The PDK used here is IHP SG13G2 with a modified .lib file: the timing, capacitance and power values were changed, while the .lef, .gds and wire RC files are unchanged. All results below are for the modified .lib, and differ from what the original PDK gives.

## src/rtl/uart_rx_if.sv

```systemverilog
// uart_rx_if - serial line input, enable and received-byte outputs of the UART receiver.
// The master side drives the line and the enable; the slave side is the receiver.
interface uart_rx_if;
  logic       uart_rxd;
  logic       uart_rx_en;
  logic       uart_rxbusy;
  logic       uart_rx_valid;
  logic [7:0] uart_rx_data;
  logic       uart_rx_ferr;
  logic       uart_rx_perr;

  modport master (
    output uart_rxd,
    output uart_rx_en,
    input  uart_rxbusy,
    input  uart_rx_valid,
    input  uart_rx_data,
    input  uart_rx_ferr,
    input  uart_rx_perr
  );

  modport slave (
    input  uart_rxd,
    input  uart_rx_en,
    output uart_rxbusy,
    output uart_rx_valid,
    output uart_rx_data,
    output uart_rx_ferr,
    output uart_rx_perr
  );
endinterface

```

## src/rtl/uart_rx.sv

```systemverilog
// uart_rx - 8-bit LSB-first asynchronous serial receiver, sampling each bit at mid-bit.
// Frame is 8N1 by default; defining UART_RX_PARITY_EN adds an even parity bit (8E1)
// and enables the parity-error strobe.
// Requires CPB = CLK_FREQ / BAUD_RATE >= 4.
module uart_rx #(
  parameter int CLK_FREQ  = 50_000_000,
  parameter int BAUD_RATE = 9600
) (
  input logic      clk,
  input logic      reset,
  uart_rx_if.slave rx
);
  localparam int CPB  = CLK_FREQ / BAUD_RATE;
  localparam int HALF = CPB / 2;
  localparam int CW   = $clog2(CPB + 1);

  typedef enum logic [2:0] {
    S_IDLE,
    S_START,
    S_DATA,
`ifdef UART_RX_PARITY_EN
    S_PARITY,
`endif
    S_STOP
  } state_t;

  // Input path: two synchronizer stages plus one delayed copy for edge detection.
  logic sync1_q;
  logic rxs_q;
  logic rxs_dly_q;

  state_t        state_q;
  logic [CW-1:0] cnt_q;
  logic [2:0]    idx_q;
  logic [7:0]    shift_q;
  logic [7:0]    data_q;
  logic          busy_q;
  logic          valid_q;
  logic          ferr_q;
`ifdef UART_RX_PARITY_EN
  logic          perr_q;
  logic          perr_flag_q;
`endif

  logic [CW-1:0] wait_last;
  logic          tick;
  logic          fall;

  // Synchronize the asynchronous line; all flops idle high so reset never fakes a start edge.
  always_ff @(posedge clk) begin
    if (reset) begin
      sync1_q   <= 1'b1;
      rxs_q     <= 1'b1;
      rxs_dly_q <= 1'b1;
    end else begin
      sync1_q   <= rx.uart_rxd;
      rxs_q     <= sync1_q;
      rxs_dly_q <= rxs_q;
    end
  end

  // Sample point of the current state: half a bit into START, a full bit elsewhere.
  always_comb begin
    wait_last = (state_q == S_START) ? CW'(HALF - 1) : CW'(CPB - 1);
    tick      = (cnt_q == wait_last);
    fall      = rxs_dly_q & ~rxs_q;
  end

  // Receiver FSM with registered busy, data and one-cycle result strobes.
  always_ff @(posedge clk) begin
    if (reset) begin
      state_q     <= S_IDLE;
      cnt_q       <= '0;
      idx_q       <= '0;
      shift_q     <= '0;
      data_q      <= '0;
      busy_q      <= 1'b0;
      valid_q     <= 1'b0;
      ferr_q      <= 1'b0;
`ifdef UART_RX_PARITY_EN
      perr_q      <= 1'b0;
      perr_flag_q <= 1'b0;
`endif
    end else begin
      valid_q <= 1'b0;
      ferr_q  <= 1'b0;
`ifdef UART_RX_PARITY_EN
      perr_q  <= 1'b0;
`endif
      case (state_q)
        S_IDLE: begin
          cnt_q <= '0;
          idx_q <= '0;
          if (rx.uart_rx_en && fall) begin
            state_q     <= S_START;
            busy_q      <= 1'b1;
`ifdef UART_RX_PARITY_EN
            perr_flag_q <= 1'b0;
`endif
          end
        end
        S_START: begin
          if (tick) begin
            cnt_q <= '0;
            if (rxs_q) begin
              // Line back high at mid start bit: treat as a glitch.
              state_q <= S_IDLE;
              busy_q  <= 1'b0;
            end else begin
              state_q <= S_DATA;
            end
          end else begin
            cnt_q <= cnt_q + 1'b1;
          end
        end
        S_DATA: begin
          if (tick) begin
            cnt_q   <= '0;
            shift_q <= {rxs_q, shift_q[7:1]};
            if (idx_q == 3'd7) begin
              idx_q   <= '0;
`ifdef UART_RX_PARITY_EN
              state_q <= S_PARITY;
`else
              state_q <= S_STOP;
`endif
            end else begin
              idx_q <= idx_q + 1'b1;
            end
          end else begin
            cnt_q <= cnt_q + 1'b1;
          end
        end
`ifdef UART_RX_PARITY_EN
        S_PARITY: begin
          if (tick) begin
            cnt_q       <= '0;
            perr_flag_q <= (^shift_q) ^ rxs_q;
            state_q     <= S_STOP;
          end else begin
            cnt_q <= cnt_q + 1'b1;
          end
        end
`endif
        S_STOP: begin
          if (tick) begin
            cnt_q   <= '0;
            state_q <= S_IDLE;
            busy_q  <= 1'b0;
            if (!rxs_q) begin
              ferr_q <= 1'b1;
`ifdef UART_RX_PARITY_EN
            end else if (perr_flag_q) begin
              perr_q <= 1'b1;
`endif
            end else begin
              data_q  <= shift_q;
              valid_q <= 1'b1;
            end
          end else begin
            cnt_q <= cnt_q + 1'b1;
          end
        end
        default: begin
          state_q <= S_IDLE;
          busy_q  <= 1'b0;
          cnt_q   <= '0;
        end
      endcase
    end
  end

  assign rx.uart_rxbusy   = busy_q;
  assign rx.uart_rx_valid = valid_q;
  assign rx.uart_rx_data  = data_q;
  assign rx.uart_rx_ferr  = ferr_q;
`ifdef UART_RX_PARITY_EN
  assign rx.uart_rx_perr  = perr_q;
`else
  assign rx.uart_rx_perr  = 1'b0;
`endif

endmodule

```

## src/flat_wrapper.sv

```systemverilog
// flat-port wrapper written by rule: the top's interface ports become plain ports
module uart_rx_flat 
#(
  parameter int CLK_FREQ  = 50_000_000,
  parameter int BAUD_RATE = 9600
)
  (clk, reset, rx_uart_rxd, rx_uart_rx_en, rx_uart_rxbusy, rx_uart_rx_valid, rx_uart_rx_data, rx_uart_rx_ferr, rx_uart_rx_perr);
  uart_rx_if rx_i ();
  input logic clk;
  input logic reset;
  input wire logic [$bits(rx_i.uart_rxd)-1:0] rx_uart_rxd;
  input wire logic [$bits(rx_i.uart_rx_en)-1:0] rx_uart_rx_en;
  output wire logic [$bits(rx_i.uart_rxbusy)-1:0] rx_uart_rxbusy;
  output wire logic [$bits(rx_i.uart_rx_valid)-1:0] rx_uart_rx_valid;
  output wire logic [$bits(rx_i.uart_rx_data)-1:0] rx_uart_rx_data;
  output wire logic [$bits(rx_i.uart_rx_ferr)-1:0] rx_uart_rx_ferr;
  output wire logic [$bits(rx_i.uart_rx_perr)-1:0] rx_uart_rx_perr;
  assign rx_i.uart_rxd = rx_uart_rxd;
  assign rx_i.uart_rx_en = rx_uart_rx_en;
  assign rx_uart_rxbusy = rx_i.uart_rxbusy;
  assign rx_uart_rx_valid = rx_i.uart_rx_valid;
  assign rx_uart_rx_data = rx_i.uart_rx_data;
  assign rx_uart_rx_ferr = rx_i.uart_rx_ferr;
  assign rx_uart_rx_perr = rx_i.uart_rx_perr;
  uart_rx #(.CLK_FREQ(CLK_FREQ), .BAUD_RATE(BAUD_RATE)) u_core (.clk(clk), .reset(reset), .rx(rx_i));
endmodule
```

## config.mk

```make
export PLATFORM = ihp-sg13g2
export DESIGN_NAME = uart_rx_flat
export DESIGN_NICKNAME = d
export VERILOG_FILES = /design/src/rtl/uart_rx_if.sv /design/src/rtl/uart_rx.sv /design/src/flat_wrapper.sv
export SDC_FILE = /design/constraint.sdc
export NUM_CORES = 1
export LEC_CHECK = 0
export BUFFER_PORTS_ARGS = -buffer_cell sg13g2_buf_2
export CAP_MARGIN = 20
export CELL_PAD_IN_SITES_DETAIL_PLACEMENT = 2
export CELL_PAD_IN_SITES_GLOBAL_PLACEMENT = 2
export CORE_ASPECT_RATIO = 2
export CORE_MARGIN = 17
export CORE_UTILIZATION = 35
export CTS_CLUSTER_SIZE = 4
export DETAILED_ROUTE_END_ITERATION = 8
export LIB_FILES = /design/modified/sg13g2_stdcell_typ_1p20V_25C.lib
export PLACE_DENSITY = 0.7
export SLEW_MARGIN = 20
export SYNTH_ARGS = -nofsm -noshare
export SYNTH_HDL_FRONTEND = slang
export SYNTH_SLANG_ARGS = --single-unit
export TNS_END_PERCENT = 10
```

## constraint.sdc

```tcl
create_clock -name clk -period 1.08 [get_ports clk]
set_input_delay 0.216 -clock clk [delete_from_list [all_inputs] [get_ports clk]]
set_output_delay 0.216 -clock clk [all_outputs]
set_load 0.01 [all_outputs]
```

## ihp-sg13g2_excerpts/config.mk

```make
# Excerpt of ihp-sg13g2/config.mk
# The design's config.mk overrides what is set with ?=.
export DONT_USE_CELLS += \
sg13g2_lgcp_1 \
sg13g2_sighold \
sg13g2_slgcp_1 \
sg13g2_dfrbp_2
export IO_PLACER_V ?= Metal2
export IO_PLACER_H ?= Metal3
export MIN_ROUTING_LAYER    ?= Metal2
export MAX_ROUTING_LAYER    ?= Metal5
```

## ihp-sg13g2_excerpts/tech.lef

```lef
# Excerpt of ihp-sg13g2/lef/sg13g2_tech.lef
LAYER Metal2
  TYPE ROUTING ;
  DIRECTION VERTICAL ;
  PITCH 0.48 ;
  WIDTH 0.20 ;
END Metal2
LAYER Metal3
  TYPE ROUTING ;
  DIRECTION HORIZONTAL ;
  PITCH 0.42 ;
  WIDTH 0.20 ;
END Metal3
LAYER Metal4
  TYPE ROUTING ;
  DIRECTION VERTICAL ;
  PITCH 0.48 ;
  WIDTH 0.20 ;
END Metal4
LAYER Metal5
  TYPE ROUTING ;
  DIRECTION HORIZONTAL ;
  PITCH 0.42 ;
  WIDTH 0.20 ;
END Metal5
# Excerpt of ihp-sg13g2/lef/sg13g2_stdcell.lef
SITE CoreSite
  CLASS CORE ;
  SIZE 0.48 BY 3.78 ;
END CoreSite
```

## ihp-sg13g2_excerpts/setRC.tcl

```tcl
# Excerpt of ihp-sg13g2/setRC.tcl
# Resistance in kohm and capacitance in pF, per um of wire. Final timing uses extracted values instead.
set_layer_rc -layer Metal2 -resistance 2.53519E-03 -capacitance 1.69121E-04
set_layer_rc -layer Metal3 -resistance 1.54329E-03 -capacitance 1.82832E-04
set_layer_rc -layer Metal4 -resistance 6.31424E-04 -capacitance 1.66454E-04
set_layer_rc -layer Metal5 -resistance 6.84051E-04 -capacitance 8.57431E-05
set_wire_rc -signal -resistance 2.07259E-03 -capacitance 1.73072E-04
set_wire_rc -clock -resistance 2.48603E-03 -capacitance 1.44812E-04
```

## ihp-sg13g2_excerpts/modified/cells.lib

```liberty
/* Modified .lib (not the original IHP SG13G2 values) */
/* An excerpt, not the whole library; the values are the modified ones that the flow read. It holds,
   for a selection of cell families, the type with the most total area after synthesis of run 1.
   Some cells of the worst setup path after synthesis of run 1 are included. Delay tables are given
   for some arcs of that path, cut to the rows and columns near its slews and loads. Where several
   tables fit an arc's edges, the slowest sets its delay; tables that set no delay on this path are
   left out. Further tables are examples, with their first few index points only. Other cells,
   attributes and tables are omitted. */
/* /design/modified/sg13g2_stdcell_typ_1p20V_25C.lib (modified) */
library (sg13g2_stdcell_typ_1p20V_25C) {
  delay_model : table_lookup;
  capacitive_load_unit (1,pf);
  leakage_power_unit : "1pW";
  time_unit : "1ns";
  voltage_unit : "1V";
  nom_voltage : 1.2;
  power_lut_template (POWER_7x7ds1) {
    variable_1 : input_transition_time;
    variable_2 : total_output_net_capacitance;
  }
  lu_table_template (TIMING_DELAY_7x7ds1) {
    variable_1 : input_net_transition;
    variable_2 : total_output_net_capacitance;
  }
  power_lut_template (passive_POWER_7x1ds1) {
    variable_1 : input_transition_time;
  }
  cell (sg13g2_a22oi_1) {
    area : 10.8486;
    cell_leakage_power : 131.922;
    pin (Y) {
      direction : "output";
      function : "!((A1*A2)+(B1*B2))";
      timing () {
        related_pin : "A1";
        timing_sense : negative_unate;
        timing_type : combinational;
        cell_rise (TIMING_DELAY_7x7ds1) {
          index_1 ("0.0186, 0.0966, 0.174");
          index_2 ("0.001, 0.0234, 0.039");
          values ( \
            "0.0535345, 0.183694, 0.272984", \
            "0.0812077, 0.216667, 0.306326", \
            "0.097664, 0.244113, 0.334573" \
          );
        }
      }
    }
    pin (A1) {
      direction : "input";
      capacitance : 0.00406573;
      rise_capacitance : 0.00403555;
      fall_capacitance : 0.00409591;
    }
    pin (A2) {
      direction : "input";
      capacitance : 0.00405535;
      rise_capacitance : 0.00412265;
      fall_capacitance : 0.00398807;
    }
    pin (B1) {
      direction : "input";
      capacitance : 0.00397961;
      rise_capacitance : 0.00415932;
      fall_capacitance : 0.00379992;
    }
    pin (B2) {
      direction : "input";
      capacitance : 0.00395016;
      rise_capacitance : 0.00403321;
      fall_capacitance : 0.00386712;
    }
  }
  cell (sg13g2_and2_1) {
    area : 9.072;
    cell_leakage_power : 123.849;
    pin (X) {
      direction : "output";
      function : "(A*B)";
      internal_power () {
        related_pin : "B";
        rise_power (POWER_7x7ds1) {
          index_1 ("0.0186, 0.0966, 0.174");
          index_2 ("0.001, 0.0234, 0.039");
          values ( \
            "0.0150185, 0.015792, 0.0157965", \
            "0.0145446, 0.0152371, 0.0154222", \
            "0.0144583, 0.0150355, 0.0151023" \
          );
        }
      }
    }
    pin (A) {
      direction : "input";
      capacitance : 0.00251713;
      rise_capacitance : 0.00251893;
      fall_capacitance : 0.00251533;
    }
    pin (B) {
      direction : "input";
      capacitance : 0.00251076;
      rise_capacitance : 0.0025636;
      fall_capacitance : 0.00245791;
    }
  }
  cell (sg13g2_and4_1) {
    area : 14.5152;
    pin (X) {
      direction : "output";
      function : "(A*B*C*D)";
      timing () {
        related_pin : "D";
        timing_sense : positive_unate;
        timing_type : combinational;
        cell_rise (TIMING_DELAY_7x7ds1) {
          index_1 ("0.0186, 0.0966");
          index_2 ("0.001, 0.0234");
          values ( \
            "0.0963716, 0.153535", \
            "0.115657, 0.173085" \
          );
        }
      }
    }
    pin (A) {
      direction : "input";
      capacitance : 0.00234607;
      rise_capacitance : 0.00233284;
      fall_capacitance : 0.00235931;
    }
    pin (B) {
      direction : "input";
      capacitance : 0.00247083;
      rise_capacitance : 0.00250496;
      fall_capacitance : 0.0024367;
    }
    pin (C) {
      direction : "input";
      capacitance : 0.00246628;
      rise_capacitance : 0.00250962;
      fall_capacitance : 0.00242294;
    }
    pin (D) {
      direction : "input";
      capacitance : 0.00247416;
      rise_capacitance : 0.00252685;
      fall_capacitance : 0.00242146;
    }
  }
  cell (sg13g2_buf_8) {
    area : 23.5872;
    cell_leakage_power : 387.906;
    pin (X) {
      direction : "output";
      function : "A";
      timing () {
        related_pin : "A";
        timing_sense : positive_unate;
        timing_type : combinational;
        cell_rise (TIMING_DELAY_7x7ds1) {
          index_1 ("0.0186, 0.0966");
          index_2 ("0.001, 0.1872");
          values ( \
            "0.0508421, 0.117127", \
            "0.0852474, 0.152602" \
          );
        }
      }
    }
    pin (A) {
      direction : "input";
      capacitance : 0.00985065;
      rise_capacitance : 0.0100152;
      fall_capacitance : 0.00968613;
    }
  }
  cell (sg13g2_dfrbpq_1) {
    area : 48.9888;
    cell_leakage_power : 316.52;
    pin (Q) {
      direction : "output";
      function : "IQ";
      timing () {
        related_pin : "CLK";
        timing_sense : non_unate;
        timing_type : rising_edge;
        cell_rise (TIMING_DELAY_7x7ds1) {
          index_1 ("0.0186, 0.0966");
          index_2 ("0.0234, 0.039, 0.0648");
          values ( \
            "0.23928, 0.286062, 0.363681", \
            "0.280478, 0.327385, 0.404618" \
          );
        }
      }
    }
    pin (CLK) {
      direction : "input";
      capacitance : 0.00288047;
      rise_capacitance : 0.00308812;
      fall_capacitance : 0.0026382;
      internal_power () {
        rise_power (passive_POWER_7x1ds1) {
          index_1 ("0.0186, 0.0966");
          values ( \
            "0.0212099, 0.0204682" \
          );
        }
      }
    }
    pin (D) {
      direction : "input";
      capacitance : 0.0014764;
      rise_capacitance : 0.00146591;
      fall_capacitance : 0.00148691;
    }
    pin (RESET_B) {
      direction : "input";
      capacitance : 0.00529013;
      rise_capacitance : 0.00530045;
      fall_capacitance : 0.00528152;
    }
    ff (IQ,IQN) {
      clear : "RESET_B'";
      clocked_on : "CLK";
      next_state : "D";
    }
  }
  cell (sg13g2_inv_1) {
    area : 5.4432;
    cell_leakage_power : 61.1131;
    pin (Y) {
      direction : "output";
      function : "!(A)";
      timing () {
        related_pin : "A";
        timing_sense : negative_unate;
        timing_type : combinational;
        cell_rise (TIMING_DELAY_7x7ds1) {
          index_1 ("0.0186, 0.0966, 0.174");
          index_2 ("0.001, 0.0234");
          values ( \
            "0.0156292, 0.0645216", \
            "0.0302734, 0.096808", \
            "0.0375891, 0.122383" \
          );
        }
      }
    }
    pin (A) {
      direction : "input";
      capacitance : 0.00421515;
      rise_capacitance : 0.00429122;
      fall_capacitance : 0.00413909;
    }
  }
  cell (sg13g2_mux2_1) {
    area : 18.144;
    cell_leakage_power : 251.266;
    pin (X) {
      direction : "output";
      function : "(!S*A0)+(S*A1)";
      timing () {
        related_pin : "A0";
        timing_sense : positive_unate;
        timing_type : combinational;
        cell_rise (TIMING_DELAY_7x7ds1) {
          index_1 ("0.0186, 0.0966");
          index_2 ("0.001, 0.0234");
          values ( \
            "0.0466575, 0.0883638", \
            "0.0676308, 0.109534" \
          );
        }
      }
      internal_power () {
        related_pin : "S";
        rise_power (POWER_7x7ds1) {
          index_1 ("0.0186, 0.0966, 0.174");
          index_2 ("0.001, 0.0234, 0.039");
          values ( \
            "0.0168828, 0.0175907, 0.0176419", \
            "0.0167129, 0.0173849, 0.0174935", \
            "0.0166549, 0.0171952, 0.0173098" \
          );
        }
      }
    }
    pin (A0) {
      direction : "input";
      capacitance : 0.0035591;
      rise_capacitance : 0.00361345;
      fall_capacitance : 0.00350474;
    }
    pin (A1) {
      direction : "input";
      capacitance : 0.0036923;
      rise_capacitance : 0.00374643;
      fall_capacitance : 0.00363817;
    }
    pin (S) {
      direction : "input";
      capacitance : 0.0064644;
      rise_capacitance : 0.00652364;
      fall_capacitance : 0.00640516;
    }
  }
  cell (sg13g2_nand2b_1) {
    area : 9.072;
    cell_leakage_power : 117.042;
    pin (Y) {
      direction : "output";
      function : "!(!A_N*B)";
    }
    pin (A_N) {
      direction : "input";
      capacitance : 0.00331843;
      rise_capacitance : 0.00336271;
      fall_capacitance : 0.00327414;
    }
    pin (B) {
      direction : "input";
      capacitance : 0.00447755;
      rise_capacitance : 0.00465269;
      fall_capacitance : 0.00430242;
    }
  }
  cell (sg13g2_nand4_1) {
    area : 10.8864;
    pin (Y) {
      direction : "output";
      function : "!(A*B*C*D)";
      timing () {
        related_pin : "D";
        timing_sense : negative_unate;
        timing_type : combinational;
        cell_fall (TIMING_DELAY_7x7ds1) {
          index_1 ("0.0186, 0.0966");
          index_2 ("0.001, 0.0234, 0.039");
          values ( \
            "0.0580694, 0.182623, 0.268407", \
            "0.0761558, 0.202989, 0.289026" \
          );
        }
      }
    }
    pin (A) {
      direction : "input";
      capacitance : 0.00424912;
      rise_capacitance : 0.00429566;
      fall_capacitance : 0.00420258;
    }
    pin (B) {
      direction : "input";
      capacitance : 0.0044553;
      rise_capacitance : 0.00459833;
      fall_capacitance : 0.00431226;
    }
    pin (C) {
      direction : "input";
      capacitance : 0.00448302;
      rise_capacitance : 0.00464486;
      fall_capacitance : 0.00432119;
    }
    pin (D) {
      direction : "input";
      capacitance : 0.00443902;
      rise_capacitance : 0.00461948;
      fall_capacitance : 0.00425858;
    }
  }
  cell (sg13g2_nor2_2) {
    area : 10.8864;
    cell_leakage_power : 177.471;
    pin (Y) {
      direction : "output";
      function : "!(A+B)";
      timing () {
        related_pin : "B";
        timing_sense : negative_unate;
        timing_type : combinational;
        cell_rise (TIMING_DELAY_7x7ds1) {
          index_1 ("0.0186, 0.0966, 0.174");
          index_2 ("0.001, 0.0234");
          values ( \
            "0.0217426, 0.069522", \
            "0.0361094, 0.0932694", \
            "0.0435022, 0.113129" \
          );
        }
      }
    }
    pin (A) {
      direction : "input";
      capacitance : 0.00847285;
      rise_capacitance : 0.0084061;
      fall_capacitance : 0.0085396;
    }
    pin (B) {
      direction : "input";
      capacitance : 0.00818231;
      rise_capacitance : 0.00839664;
      fall_capacitance : 0.00796796;
    }
  }
  cell (sg13g2_o21ai_1) {
    area : 9.072;
    cell_leakage_power : 121.574;
    pin (Y) {
      direction : "output";
      function : "!((A1+A2)*B1)";
      timing () {
        related_pin : "A1";
        timing_sense : negative_unate;
        timing_type : combinational;
        cell_rise (TIMING_DELAY_7x7ds1) {
          index_1 ("0.0186, 0.0966, 0.174");
          index_2 ("0.001, 0.0234, 0.039");
          values ( \
            "0.0427786, 0.143121, 0.21183", \
            "0.0610229, 0.16386, 0.23275", \
            "0.0728858, 0.18161, 0.250751" \
          );
        }
      }
    }
    pin (A1) {
      direction : "input";
      capacitance : 0.00414701;
      rise_capacitance : 0.00426094;
      fall_capacitance : 0.00403307;
    }
    pin (A2) {
      direction : "input";
      capacitance : 0.00410894;
      rise_capacitance : 0.00433887;
      fall_capacitance : 0.003879;
    }
    pin (B1) {
      direction : "input";
      capacitance : 0.00394784;
      rise_capacitance : 0.00405853;
      fall_capacitance : 0.00383716;
    }
  }
  cell (sg13g2_or2_1) {
    area : 9.072;
    cell_leakage_power : 110.299;
    pin (X) {
      direction : "output";
      function : "(A+B)";
      timing () {
        related_pin : "A";
        timing_sense : positive_unate;
        timing_type : combinational;
        cell_rise (TIMING_DELAY_7x7ds1) {
          index_1 ("0.0186, 0.0966, 0.174");
          index_2 ("0.001, 0.0234, 0.039");
          values ( \
            "0.0315654, 0.068511, 0.0928334", \
            "0.052377, 0.0896157, 0.113968", \
            "0.0657983, 0.103524, 0.127853" \
          );
        }
      }
    }
    pin (A) {
      direction : "input";
      capacitance : 0.00320937;
      rise_capacitance : 0.00319709;
      fall_capacitance : 0.00322165;
    }
    pin (B) {
      direction : "input";
      capacitance : 0.00298626;
      rise_capacitance : 0.00305365;
      fall_capacitance : 0.00291885;
    }
  }
  cell (sg13g2_tiehi) {
    area : 7.2576;
    cell_leakage_power : 38.3236;
    pin (L_HI) {
      direction : "output";
      function : "1";
    }
  }
  cell (sg13g2_xor2_1) {
    area : 14.5152;
    cell_leakage_power : 123.827;
    pin (X) {
      direction : "output";
      function : "(A^B)";
      timing () {
        related_pin : "B";
        timing_sense : positive_unate;
        timing_type : combinational;
        when : "!A";
        cell_fall (TIMING_DELAY_7x7ds1) {
          index_1 ("0.0186, 0.0966");
          index_2 ("0.001, 0.0234, 0.039");
          values ( \
            "0.0655812, 0.11492, 0.143424", \
            "0.0908642, 0.141373, 0.170121" \
          );
        }
      }
    }
    pin (A) {
      direction : "input";
      capacitance : 0.00672197;
      rise_capacitance : 0.00680197;
      fall_capacitance : 0.00664195;
    }
    pin (B) {
      direction : "input";
      capacitance : 0.00600866;
      rise_capacitance : 0.00610362;
      fall_capacitance : 0.00591371;
    }
  }
}
```

(results with the modified .lib)
; ---- The excerpt's cells in the synthesized netlist of run 1
[synth_cells_by_type]
columns = cell, n, area_um2
row1 = dfrbpq_1, 40, 1959.6
row2 = mux2_1, 19, 344.7
row3 = and2_1, 19, 172.4
row4 = buf_8, 7, 165.1
row5 = nor2_2, 11, 119.8
row6 = xor2_1, 8, 116.1
row7 = nand2b_1, 10, 90.7
row8 = and4_1, 4, 58.1
row9 = or2_1, 5, 45.4
row10 = nand4_1, 4, 43.5
row11 = o21ai_1, 3, 27.2
row12 = inv_1, 4, 21.8
row13 = a22oi_1, 1, 10.8
row14 = tiehi, 1, 7.3
row15 = other types (18), 53, 531.6
row16 = all cells, 189, 3714.0

; ---- Slew, load and delay along the worst setup path after synthesis of run 1
; OpenSTA, ideal clock, no wires.
[synth_path_start]
path_kind = register to register
launch_clock_arrival_ns = 0.0000
[synth_arcs]
columns = cell, pins, edges, in_slew_ns, load_pF, arc_delay_ns
row1 = dfrbpq_1, CLK->Q, rise->rise, 0.0000, 0.0261, 0.2375
row2 = and4_1, B->X, rise->rise, 0.1230, 0.0100, 0.1372
row3 = buf_8, A->X, rise->rise, 0.0459, 0.0223, 0.0705
row4 = and4_1, D->X, rise->rise, 0.0235, 0.0100, 0.1206
row5 = buf_8, A->X, rise->rise, 0.0457, 0.0223, 0.0704
row6 = nand4_1, D->Y, rise->fall, 0.0235, 0.0059, 0.0866
row7 = xor2_1, B->X, fall->fall, 0.0788, 0.0080, 0.1007
row8 = nor2_2, B->Y, fall->rise, 0.0607, 0.0015, 0.0306
[synth_path_end]
arrival_ns = 0.8541
required_time_ns = 0.9540
setup_slack_ns = 0.0999

(results with the modified .lib)
==> results of run 1 <==
cell type report:
class	instances	area share, %
flip-flops and latches	40	44.9
tie cells	41	6.79
multi-input cells	130	34.2
inverters	4	0.497
clock buffers	9	4.85
repair buffers	40	8.74
cell usage in the layout, fill, tap and decap left out, types with 2 or more instances in the layout:
master,instances
and2_1,19
and4_1,3
buf_1,19
buf_2,16
buf_4,2
buf_8,12
dfrbpq_1,36
dfrbpq_2,4
inv_1,4
mux2_1,19
nand2_1,6
nand2_2,2
nand2b_1,9
nand3_1,8
nand4_1,4
nor2_1,12
nor2_2,11
nor3_1,2
nor4_1,3
nor4_2,2
o21ai_1,3
or2_1,5
tiehi,40
xnor2_1,4
xor2_1,8
cells in the mapped netlist, drive strengths merged (3+ instances only):
| library cell | n | area, um^2 |
|---|---|---|
| dfrbpq | 40 | 1960 |
| nor2 | 23 | 207 |
| and2 | 20 | 183 |
| mux2 | 19 | 345 |
| buf | 13 | 230 |
| nand2b | 10 | 90.7 |
| nand2 | 8 | 61.7 |
| nand3 | 8 | 72.6 |
| xor2 | 8 | 116 |
| nor4 | 5 | 76.2 |
| or2 | 5 | 45.4 |
| and4 | 4 | 58.1 |
| inv | 4 | 21.8 |
| nand4 | 4 | 43.5 |
| xnor2 | 4 | 58.1 |
| nor3 | 3 | 34.5 |
| o21ai | 3 | 27.2 |
per-layer routing:
metal,GRT usage [%],part of all wire [%],vias to the layer above
Metal5,0,0,-
Metal4,0,0.49,0
Metal3,5.99,31,10
Metal2,16.1,69,592
Metal1,-,-,776
power by group through the flow:
stage	clock network, uW	registers [uW]	logic (uW)
floorplan	0	3880	52.6
global placement	0	3880	65.3
detailed placement	0	3880	65.2
CTS	1420	3850	65.4
global route	1470	3850	76.8
finish	1380	3850	67.6
logic make-up after synthesis:
kind of cell | Yosys count | share of synthesized area [%]
AO/OA/AOI/OAI | 5 | 1.27
XOR/XNOR | 12 | 4.69
buffers and inverters | 17 | 6.79
flip-flops | 40 | 52.8
multiplexers | 19 | 9.28
other | 2 | 0.391
AND/OR/NAND/NOR | 94 | 24.8
critical path: cells and delay by family (launching register included):
| family | cells | cell delay (ps) |
|---|---|---|
| xor+xnor | 1 | 110 |
| flops | 1 | 220 |
| simple gates | 4 | 450 |
| buf+inv | 1 | 110 |
state kept, by name, indices dropped and copies added, names as in the netlist:
name / flops
u_core.rx.uart_rx_ferr: 1
u_core.state_q: 2
u_core.rx.uart_rx_valid: 1
u_core.rx.uart_rx_data: 8
u_core.rxs_q: 1
u_core.sync1_q: 1
u_core.cnt_q: 13
u_core.rx.uart_rxbusy: 1
u_core.idx_q: 3
u_core.rxs_dly_q: 1
u_core.shift_q: 8
worst max path at each step:
stage	to	slack, ps	cells after the start	start
after detailed placement	u_core.idx_q[1]	50	7	u_core.cnt_q[3]
after CTS	u_core.cnt_q[6]	40	7	u_core.cnt_q[3]
after global placement	u_core.rx.uart_rx_data[7]	60	6	u_core.cnt_q[3]
after global routing	u_core.idx_q[1]	-20	7	u_core.cnt_q[3]
final	u_core.cnt_q[12]	60	6	u_core.cnt_q[1]
after floorplan	u_core.cnt_q[12]	100	7	u_core.cnt_q[0]
what timing repair did:
item | in CTS | in global routing
resized for setup | 0 | 7
hold endpoints to repair | 0 | 0
setup buffers | 0 | 4
setup endpoints to repair | 0 | 33
hold buffers | 0 | 0
stage by stage:
| stage | std cells | setup slack, ps | hold slack, ps |
|---|---|---|---|
| after floorplan | 228 | 99.9 | 251 |
| after global placement | 251 | 61.8 | 256 |
| after detailed placement | 251 | 45.7 | 262 |
| after CTS | 260 | 35.6 | 181 |
| after global routing | 264 | -17.0 | 174 |
| final | 264 | 62.4 | 190 |
==> metrics, run 1 <==
GPL Wtd Cong 0.436; Vias 1378; Well Taps 0; register area 1970 um^2; Area Overhead vs Synth 17.9%; Hold Crit Class in2reg; TritonCTS Buffers 9; grt ovf 0; placed cell area 4120 um^2; Worst Path Max Fanout 5; hold wc startpoint rx_uart_rxd; port bufs 14; core box area 10400 um^2; cell area after synthesis 3710 um^2; WL/cell 23.9 um; routed wl Metal3 1950 um; Setup Skew 1.89 ps; Switching Fraction 8.33%; largest net degree at the start of global routing 9; CP Cell Sequence buf_1, and4_1, and4_2, nand4_1, xor2_1, nor2_2; CTS tree built; Seq cells post-synth 40; syn avg cell area 19.7 um^2; DR WL Metal4 31 um; final setup fails 0; Clk pin slew, worst setup/hold paths 20 ps; Crit-path slowest cell dfrbpq_1; crit-path max cell delay 220 ps; Synth warnings 1; sequential share of the synthesized area 52.8%; Hold Path End u_core.sync1_q; final period utilization 94.2%; Max VDD drop 0.00985 V; Post-DRT Antenna Nets 0; starting density of the core 35.7%; HPWL after DPL 4940 um; Design Area, Final 4380 um^2; crit path time final 1020 ps; final WL 6310 um; Die Width 107 um; max-cap violations 0; # IOs 16; Crit path arrival time 1060 ps; Clk Latency, worst-skew pair 160 ps; Worst Setup Start Kind register; switching pwr 442 uW; share of total power in combinational logic 1.3%; PwrDens 1210 nW/um^2; sequential power share 72.6%; Slew headroom 92.8%; Slew Limit Fails 0; FMAX 983 MHz; number of global-route vias before repair 1568; Setup CP Type reg2reg; Leakage 0.258 uW; setup TNS 0 ps; fill cell count 701; Cell variety after synth 32; Util after Layout 42.1%; Die Height 180 um; clock sinks 40; Clock power frac 26.1%; Total Routing Usage GR 5.25%; total power 5310 uW; P_int 4860 uW; max-fanout violation count 0; Post-synth top flop dfrbpq_1; FP Rows 38; n_diodes 0; DR pass1 iterations 4; count of cells along the worst hold path 2; launch point of the worst reg-to-reg path u_core.cnt_q[1]; Syn Inst Count 189; Root Driver buf_8; status finished, final reports clean; share of layout cells above drive strength 1 20.1%; Post-layout nets 270; Metal2 Wirelength 4330 um; final hold violations 0; H-tree level count 3; initial antenna violation count 0; first-pass GRT wire length 10400 um; routed vias/inst 5.22; Worst R2R Setup Slack 60 ps; DRC 0; Multi-input gate area 1500 um^2; RR Endpoint u_core.cnt_q[12]; depth of the worst register-to-register path 6; worst slew pin tran 180 ps; CTS max path bufs 2; Die ar. 19200 um^2; drt initial violations 96; CP required 1120 ps; Worst Setup End Kind register
No activity file was read; power rests on OpenSTA's default activity.
==> inputs of run 2 (changes only) <==
--- a/config.mk
+++ b/config.mk
@@ -15,7 +15,7 @@
 export CTS_CLUSTER_SIZE = 4
 export DETAILED_ROUTE_END_ITERATION = 8
 export LIB_FILES = /design/modified/sg13g2_stdcell_typ_1p20V_25C.lib
-export PLACE_DENSITY = 0.7
+export PLACE_DENSITY_LB_ADDON = 0.1
 export SLEW_MARGIN = 20
 export SYNTH_ARGS = -nofsm -noshare
 export SYNTH_HDL_FRONTEND = slang
(results with the modified .lib)
==> run 2 against run 1 <==
Net effect:
- combinational power rose by 5.2%
- critical path depth unchanged
- hold slack better by 2.3 ps
- sequential cell count unchanged
- core utilization decreased by 0.28 points
- register-to-register slack about the same
- maximum frequency grew 0.18%
- die area unchanged
- clock skew is essentially flat
- first-iteration DRC count shrank 60%
- count of clock-buffer cells in the layout did not move
- non-clock buffer count is 3 lower
==> metrics, run 2 (same netlist as run 1, synthesis figures left out) <==
Crit path arrival time 1050 ps (about the same); Crit-path slowest cell dfrbpq_2; final WL 6140 um (-2.8%); FMAX 984 MHz (+0.18%); Worst Path Max Fanout 8 (+3); H-tree level count 3 (unchanged); Setup WS pre-CTS 23.8 ps (-22.0 ps); placed cell area 4120 um^2 (-0.13%); HPWL after DPL 4870 um (-1.5%); Well Taps 0 (unchanged); Post-layout nets 267 (-1.1%); commonest non-fill, non-tap cell in the layout tiehi; CTS tree built; n_diodes 0 (unchanged); Worst Setup Start Kind register; launch point of the worst reg-to-reg path u_core.cnt_q[3]; routed vias/inst 5.26 (+0.71%); Setup Skew 2.37 ps (+0.480 ps); clock sinks 40 (unchanged); register area 1960 um^2 (-0.28%); share of layout cells above drive strength 1 19.2% (-0.92 points); first-pass GRT wire length 9910 um (-4.6%); max reg flops 13 (unchanged); RSZ-0062 raised after global routing yes; CP startpoint u_core.cnt_q[3]; Vias 1372 (-0.44%); hold wc startpoint rx_uart_rxd; max-cap violations 0 (unchanged); initial antenna violation count 0 (unchanged); grt ovf 0 (unchanged); CTS max path bufs 2 (unchanged); Final Non-Filler Cells 261 (-1.1%); DRC 0 (unchanged); Die Width 107 um (unchanged); most flop-heavy register u_core.cnt_q; Design Area, Final 4350 um^2 (-0.66%); crit-path max cell delay 210 ps (about the same); drt initial violations 38 (-60%); max-fanout violation count 0 (unchanged); Slew Limit Fails 0 (unchanged); fill cell count 688 (-1.9%); CP Cell Sequence nand2b_1, nor4_2, a22oi_1, buf_4, nor2_2, mux2_1; port bufs 14 (unchanged); starting density of the core 35.7% (unchanged); FP Rows 38 (unchanged); hold_ws 192 ps (+2.27 ps); Die Height 180 um (unchanged); Post-DRT Antenna Nets 0 (unchanged); most frequent cells in the layout tiehi, dfrbpq_1, and2_1, mux2_1, buf_2; placed cell count 251 (unchanged); TritonCTS Buffers 9 (unchanged); final hold violations 0 (unchanged); PwrDens 1220 nW/um^2 (+0.77%); Multi-input gate area 1490 um^2 (-0.36%); GPL Wtd Cong 0.436 (unchanged); Clk pin slew, worst setup/hold paths 20 ps (about the same); Root Driver buf_8; DR pass1 iterations 4 (unchanged); number of global-route vias before repair 1508 (-3.8%); Worst Setup End Kind register; final period utilization 94.1% (-0.17 points); Setup CP Type reg2reg; final setup fails 0 (unchanged); Hold Crit Class in2reg; status finished, final reports clean; WL/cell 23.5 um (-1.6%); core box area 10400 um^2 (unchanged); crit path time final 1020 ps (-1.88 ps); Slew headroom 93.4% (+0.63 points); Die ar. 19200 um^2 (unchanged); PnR worst setup slack 64.2 ps (+1.88 ps); Max VDD drop 0.00800 V (-19%); worst slew pin tran 164 ps (-15.7 ps); largest net degree at the start of global routing 9 (unchanged); Leakage 0.260 uW (+0.48%); Clk Latency, worst-skew pair 160 ps (about the same); cell family with most CP delay simple AND/OR/NAND/NOR gates; Worst Path Buf+Inv 1 (unchanged); CP required 1120 ps (about the same); Area Overhead vs Synth 17.1%; Total Routing Usage GR 5.04% (-0.20 points); # IOs 16 (unchanged); total power 5310 uW (about the same)
-- run 2: changes by cell type in the layout (fill, tap and decap cells not counted) --
cell and change:
and4_1 +1, and4_2 -1, buf_1 -5, buf_2 +2, dfrbpq_1 +3, dfrbpq_2 -3, nand2_1 +1, nand2_2 -1
-- run 2: final timing paths --
path / to / cells after the start / slack (ps)
setup reg to reg: u_core.state_q[1] / 6 / 60
setup / recovery: u_core.state_q[1] / 6 / 60
hold / removal: u_core.sync1_q / 2 / 190
hold reg to reg: u_core.rxs_q / 1 / 260
-- run 2: area by class of cell --
type                            count  area share, %
Sequential cell                    40           45.1
Multi-Input combinational cell    130           34.3
Timing Repair Buffer               37           8.38
Tie cell                           41           6.84
Clock buffer                        9           4.88
Inverter                            4          0.500
-- run 2: what timing repair did --
| action | in CTS | in global routing |
|---|---|---|
| gates resized for setup | 0 | 5 |
| endpoints found under the setup margin | 0 | 19 |
| hold buffers | 0 | 0 |
| setup buffers | 0 | 1 |
-- run 2: worst register-to-register path, delay by kind of cell, from the launching register on --
family                 cells  stage delay [ps]
buffers and inverters      1              130
AO/OA/AOI/OAI              1              160
flip-flops                 1              210
multiplexers               1               90
AND/OR/NAND/NOR            3              300
-- run 2: through the flow --
step | TNS, ps | utilization (%)
2_1_floorplan | 0 | -
3_3_place_gp | 0 | 39.5
3_5_place_dp | 0 | 39.5
4_1_cts | 0 | 41.6
5_1_grt | -14.9 | 41.8
6_report | 0 | 41.8
-- run 2: metal layers --
layer / up-vias / routed length, um / GRT usage, % / part of all wire [%]
Metal3: 15 / 1880 / 5.56 / 31
Metal4: 0 / 100 / 0 / 1.6
Metal1: 773 / - / - / -
Metal5: - / 0 / 0 / 0
Metal2: 584 / 4150 / 15.8 / 68
-- run 2: where the power goes --
group          switching, uW  internal (uW)
clock                    397            990
sequential              3.52           3850
combinational           43.4           27.6
total                    444           4870
